### config.mk
export PLATFORM = ihp-sg13g2
export DESIGN_NAME = score_display_sequencer
export DESIGN_NICKNAME = d
export VERILOG_FILES = /design/src/rtl/score_display_sequencer.sv
export SDC_FILE = /design/constraint.sdc
export NUM_CORES = 1
export LEC_CHECK = 0
export BUFFER_PORTS_ARGS = -buffer_cell sg13g2_buf_2
export CAP_MARGIN = 0
export CORE_ASPECT_RATIO = 0.5
export CORE_MARGIN = 20
export CORE_UTILIZATION = 45
export DETAILED_ROUTE_END_ITERATION = 6
export HOLD_SLACK_MARGIN = 0.06
export PLACE_DENSITY = 0.72
export SYNTH_ARGS = -nofsm -noshare
export SYNTH_HDL_FRONTEND = slang
export SYNTH_SLANG_ARGS = --single-unit
### constraint.sdc
create_clock -name clock -period 1.74 [get_ports clock]
set_input_delay 0.261 -clock clock [delete_from_list [all_inputs] [get_ports clock]]
set_output_delay 0.261 -clock clock [all_outputs]
set_load 0.01 [all_outputs]
### src/rtl/score_display_sequencer.sv
`default_nettype none
// ============================================================================
//  Module   : score_display_sequencer
//  Purpose  : Game score sequencer with BCD score/high-score registers, paced
//             point accumulation and alternating post-game display.
//  Revision : 1.0 - initial release
// ============================================================================
module score_display_sequencer #(
    parameter int ALT_PERIOD = 25000000
) (
    input  logic       clock,
    input  logic       reset,
    input  logic       start,
    input  logic       game_over,
    input  logic       add_valid,
    input  logic [3:0] add_value,
    output logic       add_ready,
    output logic [3:0] digit0,
    output logic [3:0] digit1,
    output logic [3:0] digit2,
    output logic [2:0] blank,
    output logic       show_high,
    output logic       new_record,
    output logic [1:0] state
);

    localparam logic [1:0] c_idle       = 2'd0;
    localparam logic [1:0] c_play       = 2'd1;
    localparam logic [1:0] c_over_score = 2'd2;
    localparam logic [1:0] c_over_high  = 2'd3;

    localparam int                 c_alt_w    = $clog2(ALT_PERIOD);
    localparam logic [c_alt_w-1:0] c_alt_last = c_alt_w'(ALT_PERIOD - 1);

    logic [1:0]         state_q,      state_d;
    logic [11:0]        score_q,      score_d;
    logic [11:0]        high_q,       high_d;
    logic [3:0]         pending_q,    pending_d;
    logic [c_alt_w-1:0] alt_cnt_q,    alt_cnt_d;
    logic               new_record_q, new_record_d;
    logic [3:0]         digit0_q,     digit0_d;
    logic [3:0]         digit1_q,     digit1_d;
    logic [3:0]         digit2_q,     digit2_d;
    logic [2:0]         blank_q,      blank_d;
    logic               show_high_q,  show_high_d;

    logic               w_accept;
    logic [11:0]        w_src;

    // Saturating BCD increment; carry ripples through all three digits in one step.
    function automatic logic [11:0] bcd_inc(input logic [11:0] v);
        logic [3:0] ones;
        logic [3:0] tens;
        logic [3:0] hund;
        ones = v[3:0];
        tens = v[7:4];
        hund = v[11:8];
        if (v == 12'h999) begin
            return v;
        end
        if (ones == 4'd9) begin
            ones = 4'd0;
            if (tens == 4'd9) begin
                tens = 4'd0;
                hund = hund + 4'd1;
            end else begin
                tens = tens + 4'd1;
            end
        end else begin
            ones = ones + 4'd1;
        end
        return {hund, tens, ones};
    endfunction

    assign add_ready = (state_q == c_play) && (pending_q == 4'd0) && !game_over;
    assign w_accept  = add_valid && add_ready;

    always_comb begin
        state_d      = state_q;
        score_d      = score_q;
        high_d       = high_q;
        pending_d    = pending_q;
        alt_cnt_d    = alt_cnt_q;
        new_record_d = new_record_q;

        case (state_q)
            c_idle: begin
                if (start) begin
                    state_d      = c_play;
                    score_d      = 12'h000;
                    pending_d    = 4'd0;
                    alt_cnt_d    = '0;
                    new_record_d = 1'b0;
                end
            end
            c_play: begin
                if (game_over) begin
                    state_d   = c_over_score;
                    pending_d = 4'd0;
                    alt_cnt_d = '0;
                    // BCD digit ordering makes a plain unsigned compare valid.
                    if (score_q > high_q) begin
                        high_d       = score_q;
                        new_record_d = 1'b1;
                    end else begin
                        new_record_d = 1'b0;
                    end
                end else if (pending_q != 4'd0) begin
                    score_d   = bcd_inc(score_q);
                    pending_d = pending_q - 4'd1;
                end else if (w_accept) begin
                    pending_d = add_value;
                end
            end
            default: begin
                if (start) begin
                    state_d      = c_play;
                    score_d      = 12'h000;
                    pending_d    = 4'd0;
                    alt_cnt_d    = '0;
                    new_record_d = 1'b0;
                end else if (alt_cnt_q == c_alt_last) begin
                    state_d   = (state_q == c_over_score) ? c_over_high : c_over_score;
                    alt_cnt_d = '0;
                end else begin
                    alt_cnt_d = alt_cnt_q + 1'b1;
                end
            end
        endcase
    end

    // Display registers follow the source selected by the current state.
    always_comb begin
        w_src       = ((state_q == c_play) || (state_q == c_over_score)) ? score_q : high_q;
        digit0_d    = w_src[3:0];
        digit1_d    = w_src[7:4];
        digit2_d    = w_src[11:8];
        blank_d     = {(w_src[11:8] == 4'd0), (w_src[11:4] == 8'd0), 1'b0};
        show_high_d = (state_q == c_idle) || (state_q == c_over_high);
    end

    always_ff @(posedge clock) begin
        if (reset) begin
            state_q      <= c_idle;
            score_q      <= 12'h000;
            high_q       <= 12'h000;
            pending_q    <= 4'd0;
            alt_cnt_q    <= '0;
            new_record_q <= 1'b0;
            digit0_q     <= 4'd0;
            digit1_q     <= 4'd0;
            digit2_q     <= 4'd0;
            blank_q      <= 3'b110;
            show_high_q  <= 1'b1;
        end else begin
            state_q      <= state_d;
            score_q      <= score_d;
            high_q       <= high_d;
            pending_q    <= pending_d;
            alt_cnt_q    <= alt_cnt_d;
            new_record_q <= new_record_d;
            digit0_q     <= digit0_d;
            digit1_q     <= digit1_d;
            digit2_q     <= digit2_d;
            blank_q      <= blank_d;
            show_high_q  <= show_high_d;
        end
    end

    assign digit0     = digit0_q;
    assign digit1     = digit1_q;
    assign digit2     = digit2_q;
    assign blank      = blank_q;
    assign show_high  = show_high_q;
    assign new_record = new_record_q;
    assign state      = state_q;

endmodule
`default_nettype wire

==> results of run 1 <==
sequential cells by signal, indices dropped and copies added (netlist names), 2 cells and up:
| register | count |
|---|---|
| alt_cnt_q | 25 |
| high_q | 12 |
| score_q | 12 |
| digit0 | 4 |
| digit1 | 4 |
| digit2 | 4 |
| pending_q | 4 |
| blank | 2 |
| state | 2 |
metrics by stage:
step	area, µm²	util, %
floorplan	7930	-
global placement	8020	50.9
detailed placement	8020	50.9
CTS	8820	55.9
global route	8820	55.9
finish	8820	55.9
worst min-delay path by stage:
stage                         startpoint                         to  cells after the start
4_1_cts                     add_value[3]  pending_q[3]$_SDFFE_PP0P_                      3
3_5_place_dp   alt_cnt_q[5]$_SDFFE_PP0P_  alt_cnt_q[5]$_SDFFE_PP0P_                      2
5_1_grt                     add_value[3]  pending_q[3]$_SDFFE_PP0P_                      3
3_3_place_gp   alt_cnt_q[5]$_SDFFE_PP0P_  alt_cnt_q[5]$_SDFFE_PP0P_                      2
2_1_floorplan  alt_cnt_q[5]$_SDFFE_PP0P_  alt_cnt_q[5]$_SDFFE_PP0P_                      2
6_report                    add_value[3]  pending_q[3]$_SDFFE_PP0P_                      3
worst register-to-register path, stage delays in order (launching register included):
cell and delay, ps:
dfrbpq_1 240, nand2b_1 110, nand4_1 140, nor4_2 180, a221oi_1 140, nor3_2 130
buf_1 240, mux2_1 220
routing by layer:
metal	global-route usage [%]	vias to the layer above	part of all wire, %
Metal3	9.88	35	42
Metal1	-	1835	-
Metal4	0	0	1.4
Metal2	14.9	1493	57
Metal5	0	-	0
power by group through the flow:
stage	Sequential (mW)	Combinational (mW)	Clock, mW
floorplan	2.26	0.184	0
global placement	2.27	0.250	0
detailed placement	2.27	0.251	0
CTS	2.25	0.253	1.98
global route	2.25	0.283	2.04
finish	2.25	0.253	1.95
placed cells by master, fill, tap and decap left out, drive strengths merged:
master,n
buf,72
dfrbpq,71
tiehi,71
nor2,58
nand2,51
a21oi,49
inv,29
o21ai,25
nor2b,24
nand2b,19
nand3,17
mux2,14
nand4,13
xnor2,12
xor2,11
nor4,10
nor3,9
and2,8
and3,7
or2,7
and4,5
a21o,4
or4,3
a22oi,3
a221oi,3
or3,2
tielo,1
kinds of logic (layout without fill, tap and decap cells):
group / Yosys count / count (layout)
AO/OA/AOI/OAI: 84 / 84
XOR/XNOR: 23 / 23
buffers and inverters: 55 / 101
flip-flops: 71 / 71
multiplexers: 14 / 14
other: 2 / 72
AND/OR/NAND/NOR: 233 / 233
cell type report:
type,instances,area [µm²]
fillers,883,6950
flip-flops and latches,71,3480
multi-input cells,354,3470
clock buffers,17,749
tie cells,72,523
repair buffers,55,448
inverters,20,109
clock inverters,9,49.0
==> metrics, run 1 <==
Slew Limit Fails=0; Gate power share=5.7%; Die H=131 µm; Worst Setup Slack, final=214 ps; io pins=29; Initial Util=47.0%; clk_skew=4.85 ps; largest net degree at the start of global routing=17; Primary FF master, synth=dfrbpq_1; area leader, netlist=dfrbpq_1; Hold-fix buffers, CTS=0; CTS buffer count=17; crit end category=flop; Clock power frac=43.8%; Crit path required time=1910 ps; MaxCap Viol Count=0; Pleak=approximately 480 nW; Port Buffers=27; first-pass GRT wire length=20500 µm; reg2reg start=score_q[6]$_SDFFE_PP0P_; crit-path cells=nand2b_1, nand4_1, nor4_2, a221oi_1, nor3_2, buf_1, mux2_1; Initial DRC Count=138; Setup CP Type=reg -> reg; share of cells above drive strength 1=8.86%; crit-path max FO=8; YS warnings=1; Fmax=655 MHz; Crit. path cell count=7; # Post-CTS Setup Buffers=0; TritonCTS clock tree=done; largest family of logic cells by synthesized area=simple AND/OR/NAND/NOR gates; ranking of synthesized cells by area=dfrbpq_1 (47%), a21oi_1 (5.9%), nor2_1 (5.6%); Worst Path Arrival=1700 ps; period utilization=87.7%; top-count cell post-synth=dfrbpq_1; Layout Cells excl Fill=approximately 600; tap cells=0; Compound-Gate Fraction of Synth Area=between 10% and 20%; cell row count=23; RD Place Congestion=~0.46; Layout Area Growth over Synthesis=18.9%; Setup violations, final=0; CTS Root Cell=buf_8; top cells by count, synth=dfrbpq_1 (71), nor2_1 (57), nand2_1 (51); Clk Latency, worst-skew pair=290 ps; Clock Tree Buf Depth=2; post-cts sizing count=0; internal power=roughly 3.7 mW; pre-CTS WS=roughly 240 ps; switching power share of the total=16.7%; clock sink count=71; clock-pin slew on the worst setup and hold paths=30 ps; type of origin of the critical path=flop; worst-margin pin slew=467 ps; DRT Metal2 WL=7190 µm; final wirelength=12700 µm; Pwr Density=between 500 and 600 nW/µm²; post-synthesis simple-gate area fraction=27.9%; Cell Count Post-Placement=572; Synth cell types=36; max-fanout violation count=1; Reg2Reg Depth=7; die width=222 µm; Tot Pwr=4.45 mW; largest delay contributor family on the critical path=simple AND/OR/NAND/NOR gates; fin nets=600; antenna violations before repair=0; wire length on Metal3=5340 µm; vias in the first global route=3400; 1st-pass router iterations=4; sequential share of power=50.5%; per-cell routed wire length=21.2 µm; RSZ-0062 raised after global routing=no; full die area=29000 µm²; Std-Cell Core Area=15800 µm²; failing checks=max-fanout violations; All-Layer GR Usage=6.06%; Seq cells post-synth=71; mux cell area share after synthesis=3.42%; ant diodes=0; DRC viols=0; Worst setup endpoint=high_q[4]$_SDFFE_PP0P_; critical-path cell with the highest stage delay=dfrbpq_1; GR Overflow Total=0; DR vias=3363; Routed Antenna Nets=0; Peak VDD IR=0.00859 V; reg-to-reg endpoint=high_q[4]$_SDFFE_PP0P_; TNS Setup=0 ps; Hold Crit Class=in -> reg; Buf+Inv Stages, Crit Path=1; Tmin final=1530 ps; Seq/Total Area, Yosys=46.9%; Post-Syn Instances=about 480; Yosys top cell area share=46.9%; H-tree depth=4; outcome=complete, but fails checks; XOR/XNOR share of the synthesized area=4.50%; WHS=164 ps; vias per cell=5.62; P_sw=0.743 mW; synthesized cell area=7420 µm²; average size of a mapped cell=15.4 µm²; Critical Path Start=score_q[6]$_SDFFE_PP0P_; r2r setup slk=210 ps; final hold viol count=0; Max stage delay on crit path=240 ps; Slew headroom=between 80% and 90%; Metal4 wire length=174 µm; placed wire-length estimate=9700 µm
Note: power is estimated with default switching activity, not from simulation.
==> run 2: changes to the inputs <==
--- a/config.mk
+++ b/config.mk
@@ -13,6 +13,7 @@
 export DETAILED_ROUTE_END_ITERATION = 6
 export HOLD_SLACK_MARGIN = 0.06
 export PLACE_DENSITY = 0.72
+export RECOVER_POWER = 50
 export SYNTH_ARGS = -nofsm -noshare
 export SYNTH_HDL_FRONTEND = slang
 export SYNTH_SLANG_ARGS = --single-unit
==> run 2 against run 1 <==
- the run still ends with max-fanout violations unresolved
- clock-buffer cell count is the same
- final area down 0.49%
- via count is 0.12% higher
- setup slack got worse by 14 ps
- first-iteration DRC count rose by 4.3%
- power shrank 0.13%
- non-clock buffer count unchanged
- highest routed layer unchanged
- sequential power about the same
- wire length is 0.30% lower
==> metrics, run 2 (synthesis results as in run 1) <==
largest delay contributor family on the critical path=simple AND/OR/NAND/NOR gates; Worst Setup Slack, final=199 ps (-14.1 ps); Pleak=478 nW (+0.32%); first-pass GRT wire length=20500 µm (unchanged); Fmax=649 MHz (-0.92%); Peak VDD IR=0.00897 V (+4.4%); DR vias=3367 (+0.12%); clock-pin slew on the worst setup and hold paths=30 ps (about the same); die width=222 µm (unchanged); WHS=163 ps (-0.155 ps); Buf+Inv Stages, Crit Path=1 (unchanged); cell row count=23 (unchanged); ant diodes=0 (unchanged); GR Overflow Total=0 (unchanged); Clk Latency, worst-skew pair=290 ps (about the same); Crit path required time=1910 ps (about the same); crit-path cells=nor2b_1, nand2_1, nor2b_1, o21ai_1, nor3_2, buf_1, mux2_1; largest net degree at the start of global routing=17 (unchanged); Max stage delay on crit path=260 ps (+20 ps); r2r setup slk=200 ps (about the same); worst-margin pin slew=474 ps (+6.10 ps); Cell Count Post-Placement=572 (unchanged); CTS buffer count=17 (unchanged); All-Layer GR Usage=6.06% (unchanged); clock sink count=71 (unchanged); Worst Path Arrival=1710 ps (about the same); RSZ-0062 raised after global routing=no; per-cell routed wire length=21.2 µm (-0.30%); crit-path max FO=8 (unchanged); tap cells=0 (unchanged); Setup violations, final=0 (unchanged); vias in the first global route=3400 (unchanged); Slew headroom=81.1% (-0.24 points); placed wire-length estimate=9700 µm (unchanged); RD Place Congestion=0.460 (unchanged); # Post-CTS Setup Buffers=0 (unchanged); outcome=complete, but fails checks; Slew Limit Fails=0 (unchanged); commonest cells after routing, fill and taps aside=dfrbpq_1 (71), tiehi (71), nor2_1 (57); critical-path cell with the highest stage delay=dfrbpq_1; top flop regs=alt_cnt_q: 25 flops, high_q: 12 flops, score_q: 12 flops; MaxCap Viol Count=0 (unchanged); Initial Util=47.0% (unchanged); Reg with most FFs=alt_cnt_q; H-tree depth=4 (unchanged); CTS Root Cell=buf_8; Initial DRC Count=144 (+4.3%); final hold viol count=0 (unchanged); max-fanout violation count=1 (unchanged); DRC viols=0 (unchanged); Std-Cell Core Area=15800 µm² (unchanged); full die area=29000 µm² (unchanged); crit end category=flop; failing checks=max-fanout violations; Metal4 wire length=148 µm (-15%); Clock Tree Buf Depth=2 (unchanged); antenna violations before repair=0 (unchanged); io pins=29 (unchanged); Hold-fix buffers, CTS=0 (unchanged); Tot Pwr=4.45 mW (-0.13%); share of cells above drive strength 1=5.52% (-3.3 points); type of origin of the critical path=flop; most frequent cell on the critical path=nor2b_1; TNS Setup=0 ps (unchanged); 1st-pass router iterations=4 (unchanged); clk_skew=4.78 ps (-0.0695 ps); Layout Area Growth over Synthesis=18.3%; Tmin final=1540 ps (+14.1 ps); period utilization=88.5% (+0.81 points); post-cts sizing count=0 (unchanged); vias per cell=5.63 (+0.12%); Routed Antenna Nets=0 (unchanged); TritonCTS clock tree=done; DRT Metal2 WL=7190 µm (about the same); Layout Cells excl Fill=598 (unchanged); max layer used=Metal4; pre-CTS WS=237 ps (unchanged); max reg flops=25 (unchanged); Die H=131 µm (unchanged); fin nets=600 (unchanged); Hold Crit Class=in -> reg; wire length on Metal3=5330 µm (-0.26%); Port Buffers=27 (unchanged); final wirelength=12700 µm (-0.30%); Pwr Density=507 nW/µm² (+0.37%); Setup CP Type=reg -> reg
==> run 2: cell types whose count changed in the layout (fill, tap and decap cells not counted) <==
cell     delta
buf_1      +18
buf_2      -18
nor2b_1     +1
nor2b_2     -1
nor3_1      +1
nor3_2      -1
==> run 2: path summary, 6_finish.rpt <==
| check | start | end | cells after the start |
|---|---|---|---|
| setup / recovery | state[0]$_SDFFE_PP0P_ | high_q[4]$_SDFFE_PP0P_ | 7 |
| hold / removal | add_value[3] | pending_q[3]$_SDFFE_PP0P_ | 3 |
| hold reg to reg | alt_cnt_q[5]$_SDFFE_PP0P_ | alt_cnt_q[5]$_SDFFE_PP0P_ | 2 |
| setup reg to reg | state[0]$_SDFFE_PP0P_ | high_q[4]$_SDFFE_PP0P_ | 7 |
==> run 2: final cells by class <==
class / count / area, µm²
repair buffers: 55 / 415
inverters: 20 / 109
tie cells: 72 / 523
flip-flops and latches: 71 / 3480
clock buffers: 17 / 749
clock inverters: 9 / 49.0
fillers: 886 / 7000
multi-input cells: 354 / 3450
==> run 2: worst reg2reg max path: cells and delay by family, from the launching register on <==
| family | cells | stage delay (ps) |
|---|---|---|
| and+or+nand+nor | 4 | 590 |
| muxes | 1 | 220 |
| AOI/OAI and AO/OA | 1 | 100 |
| buffers and inverters | 1 | 240 |
| DFF | 1 | 260 |
==> run 2: through the flow <==
step                      instance area (µm²)  utilization, %
after floorplan                          7930               -
after global placement                   8020            50.9
after detailed placement                 8020            50.9
after CTS                                8820            55.9
after global routing                     8780            55.6
final                                    8780            55.6
==> run 2: power breakdown <==
part,internal (mW),switching [mW]
Sequential,2.24,0.0119
Clock,1.39,0.559
Combinational,0.0802,0.170
==> run 2: routing by layer <==
| metal | vias to the layer above | GRT usage (%) |
|---|---|---|
| Metal1 | 1836 | - |
| Metal2 | 1492 | 14.9 |
| Metal3 | 39 | 9.88 |
| Metal4 | 0 | 0 |
| Metal5 | - | 0 |
==> run 3: changes to the inputs <==
--- a/config.mk
+++ b/config.mk
@@ -5,6 +5,7 @@
 export SDC_FILE = /design/constraint.sdc
 export NUM_CORES = 1
 export LEC_CHECK = 0
+export ABC_AREA = 1
 export BUFFER_PORTS_ARGS = -buffer_cell sg13g2_buf_2
 export CAP_MARGIN = 0
 export CORE_ASPECT_RATIO = 0.5
==> run 3 against run 2 <==
- the run still ends with max-fanout violations unresolved
- die area shrank 6.5%
- clock-buffer cell count is the same
- fmax shrank 2.1%
- power grew 34%
- worst hold slack lost 34 ps
- largest cell class unchanged
- highest routed layer unchanged
==> metrics, run 3 <==
io pins=29 (unchanged); commonest cells after routing, fill and taps aside=nor2_1 (93), inv_1 (76), nand2_1 (72); max-fanout violation count=1 (unchanged); Post-Syn Instances=487 (+1.0%); 1st-pass router iterations=4 (unchanged); CTS buffer count=17 (unchanged); Layout Cells excl Fill=631 (+5.5%); Buf+Inv Stages, Crit Path=2 (+1); fill count=811 (-8.5%); share of cells above drive strength 1=6.02% (+0.50 points); Synth cell types=25 (-31%); critical-path cell with the highest stage delay=nand4_1; Initial Util=47.1% (+0.073 points); YS warnings=1 (unchanged); crit-path max FO=4 (-4); Die H=127 µm (-3.0%); antenna violations before repair=0 (unchanged); Setup CP Type=reg -> reg; Clock power frac=32.7% (-11 points); RD Place Congestion=0.453 (-1.6%); pre-CTS WS=40.7 ps (-196 ps); wire length on Metal3=4990 µm (-6.2%); die width=214 µm (-3.6%); full die area=27100 µm² (-6.5%); Design Area, Final=8490 µm² (-3.2%); All-Layer GR Usage=6.11% (+0.046 points); synthesized cell area=6790 µm² (-8.5%); area leader, netlist=dfrbpq_1; Max stage delay on crit path=220 ps (-40 ps); Layout Area Growth over Synthesis=25.1%; Cell Count Post-Placement=599 (+4.7%); Slew Limit Fails=0 (unchanged); sequential share of power=44.2% (-6.4 points); Worst Setup Slack, final=167 ps (-32.5 ps); vias in the first global route=3334 (-1.9%); MaxCap Viol Count=0 (unchanged); P_sw=1.50 mW (+100%); clk_skew=6.50 ps (+1.72 ps); leading cell type in the layout, fill and taps excluded=nor2_1; type of origin of the critical path=flop; CTS Root Cell=buf_8; top-count cell post-synth=nor2_1; Port Buffers=27 (unchanged); top cells by count, synth=nor2_1 (93), nand2_1 (73), dfrbpq_1 (71); Metal4 wire length=178 µm (+20%); H-tree depth=4 (unchanged); Clock Tree Buf Depth=2 (unchanged); crit end category=flop; Routed Antenna Nets=0 (unchanged); outcome=complete, but fails checks; Std-Cell Core Area=14400 µm² (-8.6%); cell row count=22 (-4.3%); Yosys top cell area share=51.2% (+4.4 points); Clk Latency, worst-skew pair=290 ps (about the same); period utilization=90.4% (+1.9 points); crit-path cells=nand3_1, nor2_2, nand4_1, nor3_2, nand4_1, buf_1, nor4_2, buf_1, nand2_1, a21oi_1; Reg2Reg Depth=10 (+3); Hold Crit Depth=2 (-1); Seq cells post-synth=71 (unchanged); ranking of synthesized cells by area=dfrbpq_1 (51%), nor2_1 (9.9%), nand2_1 (7.8%); Area after DPL=7650 µm² (-4.6%); Tmin final=1570 ps (+32.5 ps); vias per cell=5.28 (-6.2%); final wirelength=11600 µm (-8.6%); ant diodes=0 (unchanged); worst-margin pin slew=267 ps (-207 ps); Fmax=636 MHz (-2.1%); top flop regs=alt_cnt_q: 25 flops, high_q: 12 flops, score_q: 12 flops; final hold viol count=0 (unchanged); Initial DRC Count=139 (-3.5%); Slew headroom=89.4% (+8.3 points); clock-pin slew on the worst setup and hold paths=30 ps (about the same); largest net degree at the start of global routing=17 (unchanged); fin nets=633 (+5.5%); Tot Pwr=5.95 mW (+34%); largest delay contributor family on the critical path=simple AND/OR/NAND/NOR gates; Seq/Total Area, Yosys=51.2% (+4.4 points); TritonCTS clock tree=done; internal power=4.44 mW (+20%); Crit. path cell count=10 (+3); Reg with most FFs=alt_cnt_q; Peak VDD IR=0.0283 V (+210%); Gate power share=23.0% (+17 points); average size of a mapped cell=13.9 µm² (-9.4%); clock sink count=71 (unchanged); Crit path required time=1900 ps (about the same); Hold Crit Class=in -> reg; Pleak=405 nW (-15%); first-pass GRT wire length=19400 µm (-5.7%); DRT Metal2 WL=6400 µm (-11%); max reg flops=25 (unchanged); TNS Setup=0 ps (unchanged); tap cells=0 (unchanged); Setup violations, final=0 (unchanged); failing checks=max-fanout violations; GR Overflow Total=0 (unchanged); Pwr Density=700 nW/µm² (+38%); DRC viols=0 (unchanged); per-cell routed wire length=18.3 µm (-13%); Worst Path Arrival=1740 ps (+30 ps); switching power share of the total=25.3% (+8.6 points); placed wire-length estimate=9020 µm (-7.0%); DR vias=3334 (-0.98%); Primary FF master, synth=dfrbpq_1
==> run 3: final cells by class <==
cell class	instances	area, µm²	share of cell area (%)
multi-input combinational	333	2840	33.5
clock inverter	9	49.0	0.577
tie	72	523	6.15
timing repair buffer	61	477	5.62
sequential	71	3480	41.0
clock buffer	17	749	8.82
inverter	68	372	4.38
==> run 3: timing repair <==
item | CTS | global route
setup buffers | 0 | 6
hold buffers | 0 | 0
endpoints found under the setup margin | 0 | 15
gates resized for setup | 0 | 8
==> run 3: worst paths after layout <==
kind	slack, ps	to	startpoint
worst max-delay path	170	alt_cnt_q[19]$_SDFFE_PP0P_	alt_cnt_q[1]$_SDFFE_PP0P_
worst min-delay path	130	alt_cnt_q[23]$_SDFFE_PP0P_	reset
worst max register to register	170	alt_cnt_q[19]$_SDFFE_PP0P_	alt_cnt_q[1]$_SDFFE_PP0P_
worst min register to register	270	alt_cnt_q[10]$_SDFFE_PP0P_	alt_cnt_q[10]$_SDFFE_PP0P_
==> run 3: metrics by stage <==
step | hold slack [ps] | utilization, %
2_1_floorplan | 246 | -
3_3_place_gp | 269 | 53.1
3_5_place_dp | 272 | 53.1
4_1_cts | 114 | 58.7
5_1_grt | 115 | 58.9
6_report | 129 | 58.9
==> run 3: power by group through the flow <==
stage / sequential (mW) / clock (mW) / combinational [mW]
2_1_floorplan: 2.64 / 0 / 0.886
3_3_place_gp: 2.65 / 0 / 1.24
3_5_place_dp: 2.65 / 0 / 1.26
4_1_cts: 2.64 / 1.99 / 1.27
5_1_grt: 2.65 / 2.05 / 1.56
6_report: 2.63 / 1.95 / 1.37
==> run 3: cell families (layout without fill, tap and decap cells) <==
logic type | count (synthesis) | after routing | share of synthesized area [%]
AND/OR/NAND/NOR | 252 | 252 | 30.5
buffers and inverters | 81 | 155 | 6.87
AO/OA/AOI/OAI | 79 | 79 | 10.8
flip-flops | 71 | 71 | 51.2
other | 2 | 72 | 0.214
XOR/XNOR | 2 | 2 | 0.428
==> run 3: per-layer routing <==
layer | vias up | part of all wire, % | global-route usage [%]
Metal1 | 1859 | - | -
Metal2 | 1432 | 55 | 15.3
Metal3 | 43 | 43 | 9.79
Metal4 | 0 | 1.5 | 0
Metal5 | - | 0 | 0
